### src/rtl/alu_share_arb_pkg.sv
// ---------------------------------------------------------------------------
// Shared types and constants for the ALU operand-path arbiter.
//
// rysyPkg : core-wide datapath width (REG_LEN).
// alu2Pkg : second-operand select encoding, arbiter FSM states, port count
//           and the packed operand bundle captured at grant time.
//
// No ports; packages only.
// ---------------------------------------------------------------------------
package rysyPkg;
  localparam int REG_LEN = 32;
endpackage

package alu2Pkg;
  localparam int OP_W      = 4;
  localparam int ARB_PORTS = 2;

  // Second-operand mux leg: rs2 register data or the immediate.
  typedef enum logic {
    ALU2_RS  = 1'b0,
    ALU2_IMM = 1'b1
  } alu2_sel_e;

  // IDLE: nothing in flight; EXEC: operands on the ALU; HOLD: result parked.
  typedef enum logic [1:0] {
    ARB_IDLE = 2'd0,
    ARB_EXEC = 2'd1,
    ARB_HOLD = 2'd2
  } arb_state;

  // Everything a requester hands to the ALU, latched as one unit.
  typedef struct packed {
    logic [rysyPkg::REG_LEN-1:0] rs1;
    logic [rysyPkg::REG_LEN-1:0] rs2;
    logic [rysyPkg::REG_LEN-1:0] imm;
    alu2_sel_e                   sel;
    logic [OP_W-1:0]             op;
  } alu_req_t;
endpackage

### src/rtl/alu_share_arb_pick.sv
// ---------------------------------------------------------------------------
// alu_rr_pick: 2-way request picker producing a one-hot (or zero) grant.
//
// Ports:
//   valid_i [1:0] : per-port request valid.
//   last_i        : port granted most recently (round-robin pointer).
//   grant_o [1:0] : one-hot grant, zero when nobody requests.
//
// Build option: ALU_ARB_FIXED_PRIO_EN
//   defined   -> port 0 always wins a tie, pointer input ignored.
//   undefined -> round-robin, the port not granted last wins a tie.
// ---------------------------------------------------------------------------
module alu_rr_pick (
  input  logic [1:0] valid_i,
  input  logic       last_i,
  output logic [1:0] grant_o
);

`ifdef ALU_ARB_FIXED_PRIO_EN
  // Pointer is meaningless with fixed priority; keep it visibly unused.
  logic unusedLast;
  assign unusedLast = last_i;

  // Single requester wins outright; a tie always goes to port 0.
  always_comb begin
    grant_o = 2'b00;
    if (valid_i[0]) begin
      grant_o = 2'b01;
    end else if (valid_i[1]) begin
      grant_o = 2'b10;
    end
  end
`else
  // Single requester wins outright; on a tie the port that was not served
  // last gets the grant, so both ports alternate under sustained load.
  always_comb begin
    grant_o = 2'b00;
    unique case (valid_i)
      2'b01:   grant_o = 2'b01;
      2'b10:   grant_o = 2'b10;
      2'b11:   grant_o = last_i ? 2'b01 : 2'b10;
      default: grant_o = 2'b00;
    endcase
  end
`endif

endmodule

### src/rtl/alu_share_arb.sv
// ---------------------------------------------------------------------------
// alu_share_arb: shares the core ALU operand path between the execute stage
// (port 0) and the auxiliary unit (port 1).
//
// A transaction is: accept (IDLE, req_ready pulse) -> EXEC (latched operands
// drive the ALU) -> HOLD (result parked on rsp_data until the owner takes it).
// Minimum three cycles per transaction; rsp_valid appears two cycles after
// the accept cycle.
//
// Ports:
//   clk, rst_n             : clock, asynchronous active-low reset.
//   req_valid/req_ready    : per-port request handshake (ready one-hot/zero).
//   req_rs1/rs2/imm/sel/op : per-port operands, sampled in the accept cycle.
//   alu_in1/rs2/imm        : latched operands towards ALU and operand-2 mux.
//   alu2_sel, alu_op       : operand-2 mux select and ALU opcode.
//   alu_out                : combinational ALU result, captured during EXEC.
//   rsp_valid/rsp_ready    : per-port response handshake.
//   rsp_data               : held result, shared by both ports.
//
// Build option: ALU_ARB_FIXED_PRIO_EN (see alu_rr_pick) selects fixed
// priority instead of round-robin.
// ---------------------------------------------------------------------------
module alu_share_arb
  import alu2Pkg::*;
#(
  parameter int REG_LEN = rysyPkg::REG_LEN,
  parameter int OP_W    = alu2Pkg::OP_W
) (
  input  logic                    clk,
  input  logic                    rst_n,
  input  logic [1:0]              req_valid,
  output logic [1:0]              req_ready,
  input  logic [1:0][REG_LEN-1:0] req_rs1,
  input  logic [1:0][REG_LEN-1:0] req_rs2,
  input  logic [1:0][REG_LEN-1:0] req_imm,
  input  logic [1:0]              req_sel,
  input  logic [1:0][OP_W-1:0]    req_op,
  output logic [REG_LEN-1:0]      alu_in1,
  output logic [REG_LEN-1:0]      alu_rs2,
  output logic [REG_LEN-1:0]      alu_imm,
  output alu2_sel_e               alu2_sel,
  output logic [OP_W-1:0]         alu_op,
  input  logic [REG_LEN-1:0]      alu_out,
  output logic [1:0]              rsp_valid,
  input  logic [1:0]              rsp_ready,
  output logic [REG_LEN-1:0]      rsp_data
);

  arb_state           stateQ;
  logic               ownerQ;
  logic               lastQ;
  alu_req_t           opQ;
  alu_req_t           opD;
  logic [REG_LEN-1:0] dataQ;
  logic [1:0]         rspValidQ;
  logic [1:0]         grant;
  logic               winner;
  logic               handshake;

  alu_rr_pick u_pick (
    .valid_i (req_valid),
    .last_i  (lastQ),
    .grant_o (grant)
  );

  assign winner = grant[1];

  // Operand bundle of whichever port the picker chose this cycle.
  always_comb begin
    opD     = '0;
    opD.rs1 = req_rs1[winner];
    opD.rs2 = req_rs2[winner];
    opD.imm = req_imm[winner];
    opD.sel = alu2_sel_e'(req_sel[winner]);
    opD.op  = req_op[winner];
  end

  // Only the owner's ready counts; the other port's ready is ignored.
  assign handshake = rspValidQ[ownerQ] & rsp_ready[ownerQ];

  // The accept has to be visible in the request cycle itself, so ready is
  // decoded from state; rst_n gates it so it is low while reset is held.
  assign req_ready = ((stateQ == ARB_IDLE) && rst_n) ? grant : 2'b00;

  // Transaction FSM. The operand register keeps its value after the
  // transaction, so the ALU inputs hold the last operands while idle.
  // Reset drops any in-flight transaction and returns the pointer to
  // port 1 so that port 0 wins the first tie.
  always_ff @(posedge clk or negedge rst_n) begin
    if (!rst_n) begin
      stateQ    <= ARB_IDLE;
      ownerQ    <= 1'b0;
      lastQ     <= 1'b1;
      opQ       <= '0;
      dataQ     <= '0;
      rspValidQ <= 2'b00;
    end else begin
      unique case (stateQ)
        ARB_IDLE: begin
          if (|grant) begin
            opQ    <= opD;
            ownerQ <= winner;
            stateQ <= ARB_EXEC;
          end
        end
        ARB_EXEC: begin
          dataQ     <= alu_out;
          rspValidQ <= ownerQ ? 2'b10 : 2'b01;
          stateQ    <= ARB_HOLD;
        end
        ARB_HOLD: begin
          if (handshake) begin
            rspValidQ <= 2'b00;
            lastQ     <= ownerQ;
            stateQ    <= ARB_IDLE;
          end
        end
        default: begin
          rspValidQ <= 2'b00;
          stateQ    <= ARB_IDLE;
        end
      endcase
    end
  end

  assign alu_in1   = opQ.rs1;
  assign alu_rs2   = opQ.rs2;
  assign alu_imm   = opQ.imm;
  assign alu2_sel  = opQ.sel;
  assign alu_op    = opQ.op;
  assign rsp_valid = rspValidQ;
  assign rsp_data  = dataQ;

endmodule

### config.mk
export PLATFORM = asap7
export DESIGN_NAME = alu_share_arb
export DESIGN_NICKNAME = d
export VERILOG_FILES = /design/src/rtl/alu_share_arb_pkg.sv /design/src/rtl/alu_share_arb_pick.sv /design/src/rtl/alu_share_arb.sv
export SDC_FILE = /design/constraint.sdc
export NUM_CORES = 1
export LEC_CHECK = 0
export ABC_AREA = 0
export BUFFER_PORTS_ARGS = -buffer_cell BUFx2_ASAP7_75t_R
export CORE_UTILIZATION = 30
export CORNER = TC
export CTS_BUF_LIST = BUFx8_ASAP7_75t_R
export DETAILED_ROUTE_END_ITERATION = 6
export PLACE_DENSITY_LB_ADDON = 0.15
export SETUP_SLACK_MARGIN = 30.0
export SLEW_MARGIN = 10
export SYNTH_ARGS = -nofsm -noshare
export SYNTH_HDL_FRONTEND = slang
export SYNTH_SLANG_ARGS = --single-unit
### constraint.sdc
# times in ps, capacitances in fF
create_clock -name clk -period 213 [get_ports clk]
set_input_delay 42.6 -clock clk [delete_from_list [all_inputs] [get_ports clk]]
set_output_delay 42.6 -clock clk [all_outputs]
set_load 5 [all_outputs]
Word level (Yosys, flattened, before mapping):

Cells that the tools add are included.

* register bits: 139
* input port bits: 240
* output and inout bits: 137
* word-level logic and storage cells: 50

* order comparisons: 2
* equal/unequal tests: 7
* mux-type cells: 22
* bitwise logic cells: 2
* reduce and logical (&&, ||, !) cells: 7

Operators by type and width (count)
* $mux W32: 6
* $pmux W2 S3: 3
* $mux W2: 5
* $mux W4: 2
* $reduce_and A2 Y1: 4
* $eq A2 B2 Y1 const B: 3
* $mux W1: 6
* $eq A2 B1 Y1 const B: 2
* $lt A1 B2 Y1 const B: 2
* $logic_not A2 Y1: 1
* $ne A2 B1 Y1 const B: 1
* $ne A2 B2 Y1 const B: 1
* $reduce_or A2 Y1: 1
* $and A1 B1 Y1: 1
* $logic_and A1 B1 Y1: 1
* $not A1 Y1: 1

Logic depth before layout (Yosys ltp):

Gate-level depths: netlist of the first run.

* word-level depth: 5
* depth in mapped cells: 6
* mapped depth without buffers: 5

Cells and area by module:

Synthesis of the first run repeated with hierarchy kept, for this count alone.

* cells, all modules: 831
* area, all modules: 108.883 µm²

Modules (own cells, without submodules)
* alu_share_arb: times used 1, cells an instance 828, area each 108.606 µm², sequential area each 52.692 µm²
* alu_rr_pick: times used 1, cells an instance 3, area each 0.277 µm², sequential area each 0.000 µm²

Worst setup path after synthesis of the first run:

No wires, ideal clock.

* kind: flip-flop to output port
* from: register lastQ
* to: output port req_ready[1]
* arrival: 205.5 ps
* data required time: 170.4 ps
* path slack: -35.1 ps
* cell stages (with the launch flop): 6
* buffers on the path: 2
* cell sequence: DFFASRHQNx1 INVx1 AOI21x1 BUFx2 BUFx2 AND3x1

* word-level cells in the longest chain between the ends: 3

RTL lines
* start: declaration: line alu_share_arb.sv:51 `logic lastQ;`
* start signal: assignment: line alu_share_arb.sv:114 `lastQ <= ownerQ;`
* $mux W2: line alu_share_arb_pick.sv:41 `2'b11: grant_o = last_i ? 2'b01 : 2'b10;`
* $pmux W2 S3: line alu_share_arb_pick.sv:38 `unique case (valid_i)`
* $mux W2: line alu_share_arb.sv:83 `assign req_ready = ((stateQ == ARB_IDLE) && rst_n) ? grant : 2'b00;`
* end: declaration: line alu_share_arb.sv:32 `output logic [1:0] req_ready,`

Every way passes these cells.

Final worst setup path of the first run:

Ends and elaborated chain as after synthesis.

==> results.md, run 1 <==
- Failing checks: negative setup slack
- Layout cell share with drive strength beyond 1: 0.599
- Die Area: ~420 um2
- WL/cell: ~2.3 um
- Crit Path Class: flip-flop to primary output
- First-pass GRT wire length: a little over 5000 um
- Core area: 340 um2
- # setup viols final: 116
- CP Capture Type: primary output
- P&R area growth vs syn: 70.5%
- Pin count of the biggest net entering global routing: between 70 and 80
- Average size of a mapped cell: ~0.14 um2
- Nets: 1652
- CTS root buffer: BUFx8
- Worst setup margin: -56.8 ps
- Sink Count: ~140
- CTS tree: done
- Status: finished with violations
- Post-synth ARST share: 1.00
- Synth Cell Area: approximately 100 um2
- Critical Path AT: around 230 ps
- Drt first-iter violations: 226
- Post-route insts no fill: ~1600
- Synth Flop Type: DFFASRHQNx1
- IO Port Bufs: around 380
- Clk buf depth: 2
- Fin Hold WS: approximately 2.3 ps
- Vias after detailed routing: just under 10000
- Initial core utilization: 0.304
- Register area share after synthesis: 0.510
- CTS buffer count: 17
- H-tree depth: 4
- Routed Antenna Nets: 0
- Maxcap violations: 0
- Worst-path maximum fanout: 2
- Crit start category: flip-flop
- DRC viols: 0
- Finished Cell Area: 176 um2
- Grt total ovfl: 0
- Vias per Instance: 6.19
- Synth Instances: ~720
- Fmax: approximately 3.7 GHz
- Clock transition at path regs: 16 ps
- Final hold violation count: 0
- Critical Path RT: around 170 ps
- Floorplan row count: slightly below 70
- Synthesis Warnings: 1
- Min Tclk post-route: ~270 ps
- IO Pins: between 300 and 400
- Maximum VDD drop: roughly 0.0089 V
- Worst slack, placed: -15.5 ps
- Total track usage: 0.0988
- Die Ht: a little over 20 um
- Unrepaired setup endpoints after global routing: yes
- Latest clock arrival within the worst-skew pair: 64 ps
- Period utilisation layout: 1.27
- Antenna Cells: 0
- Post-DP Area: between 100 and 150 um2
- HPWL Detailed: ~2400 um
- Netlist cell types: 22
- Final wirelength: ~3500 um
- Number of synthesized register bits: ~140
- Clock skew: approximately 3.4 ps
- Max_slew headroom: 0.357
- Fin. max-slew vios: 0
- P per Cell Area: between 30000 and 40000 nW/um2
- Vias in the first global route: between 9000 and 10000
- DP Cell Count: 1369
- Class of the worst hold path: primary input to async pin
- Pre-antenna DRT Iters: 4
- Final GP Congestion: roughly 0.57
- Die Width: between 20 and 25 um
- Worst Tran Pin Value: between 200 and 250 ps
- Leak Pwr: ~150 nW
sequential cells by signal, indices dropped and copies added, names as in the netlist:
name,count
alu_imm,32
alu_in1,32
alu_rs2,32
rsp_data,32
alu_op,4
rsp_valid,2
stateQ,2
alu2_sel,1
lastQ,1
ownerQ,1
cell type report:
class / count / area (um2)
inverters: 141 / 6.27
clock buffers: 19 / 3.32
tie cells: 139 / 6.08
fillers: 1849 / 164
repair buffers: 582 / 58.8
flip-flops and latches: 139 / 52.7
multi-input cells: 392 / 44.1
clock inverters: 13 / 0.919
well taps: 136 / 3.97
worst max-delay path: stages (launching register included):
cell	delay, ps
DFFASRHQNx1	66
INVx2	15
AOI21x1	15
BUFx3	22
AND3x4	25
BUFx6f	19
per-stage QoR:
stage	TNS (ps)	util	power, mW
finish	-5127	0.518	6.46
floorplan	-850	-	3.80
detailed placement	-757	0.420	4.56
global placement	-623	0.420	4.56
CTS	-3414	0.497	6.13
global route	-6238	0.518	6.66
where the power goes:
| group | switching, mW | internal [mW] | total, mW |
|---|---|---|---|
| Clock | 0.310 | 0.322 | 0.632 |
| Combinational | 1.99 | 2.31 | 4.30 |
| Sequential | 0.142 | 1.38 | 1.52 |
synthesized netlist by cell type, drive strengths merged (2+ instances only):
cell type | number | share of area
INV | 141 | 0.060
AO21 | 139 | 0.12
DFFASRHQN | 139 | 0.51
AND2 | 105 | 0.090
OA22 | 102 | 0.14
BUF | 51 | 0.039
NOR2 | 33 | 0.028
AND4 | 2 | 0.0020
NAND2 | 2 | 0.0017
final timing paths:
path,start,endpoint,slack (ps),cells after the start
worst min register to register,alu_in1[21]$_DFFE_PN0P_,alu_in1[21]$_DFFE_PN0P_,72,2
max in group asynchronous,rst_n,alu_imm[10]$_DFFE_PN0P_,134,2
worst max register to register,stateQ[1]$_DFFE_PN0P_,alu_imm[14]$_DFFE_PN0P_,-54,9
worst min-delay path,rst_n,alu_rs2[25]$_DFFE_PN0P_,2,2
worst max-delay path,lastQ$_DFFE_PN1P_,req_ready[1],-57,5
min in group clk,rsp_ready[0],rsp_valid[0]$_DFFE_PN0P_,13,3
cells by family (layout without fill, tap and decap cells):
group	Yosys count	count (layout)	share of synthesized area
other cells	1	139	0.000424
simple gates	146	147	0.125
flops	139	139	0.510
buf+inv	192	755	0.0984
compound gates	245	245	0.266
repair_timing:
item                       CTS  global route
hold buffers                32             0
gates resized for setup    302            49
hold endpoints to repair    32             0
gates cloned                29             8
setup endpoints to repair  275           276
pin swaps                   61            27
setup buffers               58            33
cell usage in the layout (no fill, tap or decap), types with 2 or more instances in the layout:
master       synthesis  routed
BUFx6f               0      46
BUFx2               37     270
NOR2x2               0      23
INVx1              140     138
AO21x1             139     138
BUFx8                0      19
AND2x2             104      69
NAND2x1              2       2
OA22x2             102     102
BUFx16f              0       3
INVx4                0       4
INVx3                0       3
DFFASRHQNx1        139     139
BUFx3               12     215
NOR2x1              33      10
BUFx12f              0      46
TIEHIx1              1     139
AND2x4               1      36
INVx2                1       8
metal layers:
metal | routed length [um] | global-route usage | share of wire | vias to the layer above
M7 | 0 | 0 | 0 | -
M6 | 0 | 0 | 0 | 0
M5 | 266 | 0.0502 | 0.075 | 0
M4 | 398 | 0.0530 | 0.11 | 244
M3 | 1530 | 0.177 | 0.43 | 689
M2 | 1330 | 0.212 | 0.38 | 5144
M1 | - | - | - | 3585
(Power assumes the default switching activity.)
==> run 2, diff against run 1 <==
clock period = 330 ps   (was 213 ps; I/O delays follow)
==> results.md, run 2 (same netlist as run 1, synthesis figures left out) <==
- Status: finished clean
- Pin count of the biggest net entering global routing: 103
- Crit path cell chain: AND2x4 > OAI21x1 > BUFx10 > BUFx24 > AO21x1 > OA22x2
- Final GP Congestion: about 0.56
- Die Ht: 20.6 um
- CP bufs+invs: 2
- HPWL Detailed: around 2200 um
- CTS buffer count: 17
- IO Pins: roughly 380
- Total track usage: 0.0869
- Slowest-stage cell, CP: DFFASRHQNx1
- CP Capture Type: flip-flop
- Layout cell share with drive strength beyond 1: 0.517
- Class of the worst hold path: primary input to async pin
- Leak Pwr: 97.2 nW
- Clk buf depth: 2
- Sink Count: 139
- Fmax: about 3.5 GHz
- Critical Path AT: 346 ps
- Drt first-iter violations: 124
- CTS tree: done
- Final wirelength: 3020 um
- Vias in the first global route: between 8000 and 9000
- CTS root buffer: BUFx8
- H-tree depth: 4
- Worst path top cell family by delay: compound AO/OA/AOI/OAI gates
- P&R area growth vs syn: 39.4%
- DRC viols: 0
- DP Cell Count: 1338
- Min Tclk post-route: between 200 and 300 ps
- Clock skew: between 3 and 4 ps
- IO Port Bufs: approximately 380
- Floorplan row count: about 70
- Worst-path maximum fanout: 36
- Crit Path Class: flip-flop to flip-flop
- Vias after detailed routing: approximately 8500
- Unrepaired setup endpoints after global routing: no
- First-pass GRT wire length: ~4600 um
- Pre-antenna DRT Iters: 4
- Clock transition at path regs: ~16 ps
- Maxcap violations: 0
- Core area: approximately 340 um2
- Most frequent cells in the layout: BUFx2, INVx1, DFFASRHQNx1, TIEHIx1, AO21x1
- TNS Setup: 0 ps
- Worst setup margin: approximately 40 ps
- Max_slew headroom: 0.316
- Most common cell after layout, fill and taps aside: BUFx2
- Antenna Cells: 0
- WL/cell: about 2.2 um
- P per Cell Area: between 20000 and 25000 nW/um2
- Vias per Instance: 6.21
- Crit start category: flip-flop
- Initial core utilization: 0.304
- Total power: around 3.2 mW
- Post-route insts no fill: 1374
- # setup viols final: 0
- Filler cells: 1814
- CP peak stage delay: ~62 ps
- Grt total ovfl: 0
- Period utilisation layout: 0.877
- Fin Hold WS: ~17 ps
- Die Area: 422 um2
- Worst slack, placed: about 51 ps
- Final hold violation count: 0
- Maximum VDD drop: approximately 0.0052 V
- Routed Antenna Nets: 0
- Latest clock arrival within the worst-skew pair: between 60 and 70 ps
- Fin. max-slew vios: 0
- Die Width: a little over 20 um
- Critical Path RT: about 390 ps
- Worst Tran Pin Value: ~220 ps
- Nets: 1466
-- run 2: cell count changes in the layout (fill, tap and decap cells not counted), moves of 2 or more --
cell / previous run / this run
AND2x2: 69 / 104
AND2x4: 36 / 1
BUFx12f: 46 / 0
BUFx16f: 3 / 1
BUFx2: 270 / 375
BUFx3: 215 / 9
BUFx6f: 46 / 9
NOR2x1: 10 / 33
NOR2x2: 23 / 0
-- run 2: routing by layer --
metal / part of all wire / track usage / wire length, um
M5: 0.081 / 0.0487 / 244
M2: 0.38 / 0.190 / 1160
M4: 0.12 / 0.0480 / 370
M3: 0.41 / 0.148 / 1250
M6: 0 / 0 / 0
M7: 0 / 0 / 0
-- run 2: path summary, 6_finish.rpt --
| kind | start | to | slack [ps] | depth (start not counted) |
|---|---|---|---|---|
| hold / removal | rst_n | rsp_data[23]$_DFFE_PN0P_ | 17 | 2 |
| hold reg to reg | alu_in1[9]$_DFFE_PN0P_ | alu_in1[9]$_DFFE_PN0P_ | 72 | 2 |
| min in group clk | alu_out[0] | rsp_data[0]$_DFFE_PN0P_ | 21 | 2 |
| setup / recovery | stateQ[0]$_DFFE_PN0P_ | alu_imm[22]$_DFFE_PN0P_ | 40 | 6 |
| setup reg to reg | stateQ[0]$_DFFE_PN0P_ | alu_imm[22]$_DFFE_PN0P_ | 40 | 6 |
| max in group asynchronous | rst_n | lastQ$_DFFE_PN1P_ | 192 | 3 |
-- run 2: final cells by class --
| cell class | count | area (um2) | area share |
|---|---|---|---|
| timing repair buffer | 397 | 30.5 | 0.212 |
| tap | 136 | 3.97 | 0.0276 |
| sequential | 139 | 52.7 | 0.366 |
| clock inverter | 13 | 0.933 | 0.00648 |
| inverter | 141 | 6.21 | 0.0432 |
| clock buffer | 18 | 3.15 | 0.0219 |
| tie | 139 | 6.08 | 0.0422 |
| multi-input combinational | 391 | 40.4 | 0.281 |
-- run 2: timing repair --
item	CTS	global route
setup buffers	1	1
resized for setup	0	3
pin swaps	0	0
endpoints found under the hold margin	7	0
hold buffers	1	0
setup endpoints to repair	1	40
cloned	0	1
-- run 2: through the flow --
stage,utilization,cell area (um2)
2_1_floorplan,-,109
3_3_place_gp,0.408,139
3_5_place_dp,0.408,139
4_1_cts,0.420,143
5_1_grt,0.423,144
6_report,0.423,144
-- run 2: power by group --
group | internal [mW] | switching, mW
combinational | 0.799 | 1.06
sequential | 0.891 | 0.0995
clock | 0.198 | 0.199
==> run 3, diff against run 2 <==
--- a/config.mk
+++ b/config.mk
@@ -14,4 +14,5 @@
 export PLACE_DENSITY_LB_ADDON = 0.15
 export SETUP_SLACK_MARGIN = 30.0
+export SKIP_LAST_GASP = 1
 export SLEW_MARGIN = 10
 export SYNTH_ARGS = -nofsm -noshare
==> constraint.sdc (replaced) <==
# times in ps, capacitances in fF
create_clock -name clk -period 330 [get_ports clk]
set_input_delay 33 -clock clk [delete_from_list [all_inputs] [get_ports clk]]
set_output_delay 33 -clock clk [all_outputs]
set_load 5 [all_outputs]
==> results.md, run 3 (same netlist as run 1, synthesis figures left out) <==
- Slowest-stage cell, CP: DFFASRHQNx1
- CP peak stage delay: roughly 67 ps
- Period utilisation layout: 0.888
- IO Port Bufs: 376
- Worst-path maximum fanout: between 80 and 90
- DRC viols: 0
- M3 wire len: 1230 um
- Final wirelength: ~3000 um
- Crit path cell chain: INVx2 > AOI21x1 > BUFx10 > AO21x1 > OA22x2
- Vias in the first global route: 8273
- First-pass GRT wire length: 4540 um
- Hold Path Depth: 3
- CTS tree: done
- Clock transition at path regs: roughly 18 ps
- Routed Antenna Nets: 0
- Leak Pwr: 98.1 nW
- CP Capture Type: flip-flop
- TNS Setup: 0 ps
- CP endpoint: alu_imm[25]$_DFFE_PN0P_
- Sink Count: 139
- Die Width: roughly 20 um
- Worst Tran Pin Value: approximately 250 ps
- Reg2reg start: lastQ$_DFFE_PN1P_
- Post-route insts no fill: between 1000 and 1500
- Clock skew: between 4 and 5 ps
- Vias after detailed routing: 8674
- H-tree depth: 4
- CP bufs+invs: 2
- HPWL Detailed: about 2200 um
- Fin. max-slew vios: 0
- Status: finished clean
- Critical Path RT: about 390 ps
- Maximum VDD drop: between 0.005 and 0.006 V
- Crit start category: flip-flop
- M4 Wirelength: around 370 um
- Crit path depth: 5
- Pre-antenna DRT Iters: 3
- Final GP Congestion: 0.568
- Final hold violation count: 0
- Drt first-iter violations: between 200 and 250
- Most common cell after layout, fill and taps aside: BUFx2
- Antenna Cells: 0
- WL/cell: between 2 and 2.5 um
- Grt total ovfl: 0
- Worst Reg-to-Reg Cells: 5
- Clk buf depth: 2
- DP Cell Count: approximately 1300
- P per Cell Area: between 20000 and 25000 nW/um2
- Max_slew headroom: 0.222
- Nets: ~1500
- Die Ht: approximately 21 um
- Worst path top cell family by delay: compound AO/OA/AOI/OAI gates
- Vias per Instance: between 6 and 7
- Maxcap violations: 0
- Total track usage: 0.0851
- Die Area: approximately 420 um2
- Pin count of the biggest net entering global routing: slightly above 100
- Unrepaired setup endpoints after global routing: no
- FF-to-FF setup slack: 37 ps
- P&R area growth vs syn: 41.0%
- Min Tclk post-route: between 200 and 300 ps
- Initial core utilization: 0.304
- Most frequent cells in the layout: BUFx2, INVx1, DFFASRHQNx1, TIEHIx1, AO21x1
- CTS root buffer: BUFx8
- WL M2: approximately 1100 um
- CTS buffer count: 17
- Critical Path AT: ~350 ps
- Floorplan row count: between 60 and 70
- Class of the worst hold path: primary input to flip-flop
- Fmax: about 3.4 GHz
- # setup viols final: 0
- Layout cell share with drive strength beyond 1: 0.526
- Core area: between 300 and 400 um2
- Latest clock arrival within the worst-skew pair: approximately 63 ps
- CP startpoint: lastQ$_DFFE_PN1P_
- Reg2reg end: alu_imm[25]$_DFFE_PN0P_
- Crit Path Class: flip-flop to flip-flop
- IO Pins: ~380
[run 3: changes by cell type in the layout (fill, tap and decap cells not counted), sizes merged]
cell  previous run  this run
BUF            415       444
INV            154       153
[run 3: how the worst min path moves through the flow]
stage	slack (ps)	end	from
after CTS	0.02	rsp_valid[0]$_DFFE_PN0P_	rsp_ready[0]
final	5	rsp_data[23]$_DFFE_PN0P_	alu_out[23]
after global placement	58	rsp_data[6]$_DFFE_PN0P_	alu_out[6]
after floorplan	6	lastQ$_DFFE_PN1P_	rst_n
after global routing	0.3	rsp_data[23]$_DFFE_PN0P_	alu_out[23]
after detailed placement	58	rsp_data[31]$_DFFE_PN0P_	alu_out[31]
[run 3: area by class of cell]
type                       count  area, um2
tie                          139       6.08
tap                          136       3.97
clock buffer                  20       3.50
multi-input combinational    391       40.4
sequential                   139       52.7
inverter                     141       6.21
timing repair buffer         424       31.9
clock inverter                12      0.889
fill                        1897        194
[run 3: power breakdown]
part           internal (mW)  switching [mW]
clock network          0.218           0.199
logic                  0.780            1.05
registers              0.890           0.100
[run 3: tightest hold or removal path: stages]
cell and delay (ps):
BUFx2 15, BUFx2 17, AO21x1 19
[run 3: metal layers]
metal	GRT usage	share of wire	up-vias
M1	-	-	3266
M2	0.190	0.38	4525
M3	0.144	0.41	653
M4	0.0455	0.12	228
M5	0.0460	0.083	2
M6	0	0	0
M7	0	0	-
[run 3: timing repair]
item	in CTS	in global routing
endpoints found under the setup margin	1	45
gates cloned	0	0
hold buffers	33	0
gates resized for setup	1	7
hold endpoints to repair	33	0
setup buffers	0	1
pin swaps	0	1
[run 3: through the flow]
stage | cell area [um2] | hold slack [ps] | util | setup WS, ps | power, mW
6_report | 146 | 5.15 | 0.428 | 36.9 | 3.24
5_1_grt | 146 | 0.289 | 0.428 | 30.1 | 3.36
4_1_cts | 145 | 0.0216 | 0.427 | 33.2 | 3.26
3_5_place_dp | 139 | 57.8 | 0.407 | 52.8 | 2.83
3_3_place_gp | 139 | 57.6 | 0.407 | 49.6 | 2.83
2_1_floorplan | 109 | 6.33 | - | 91.5 | 2.39
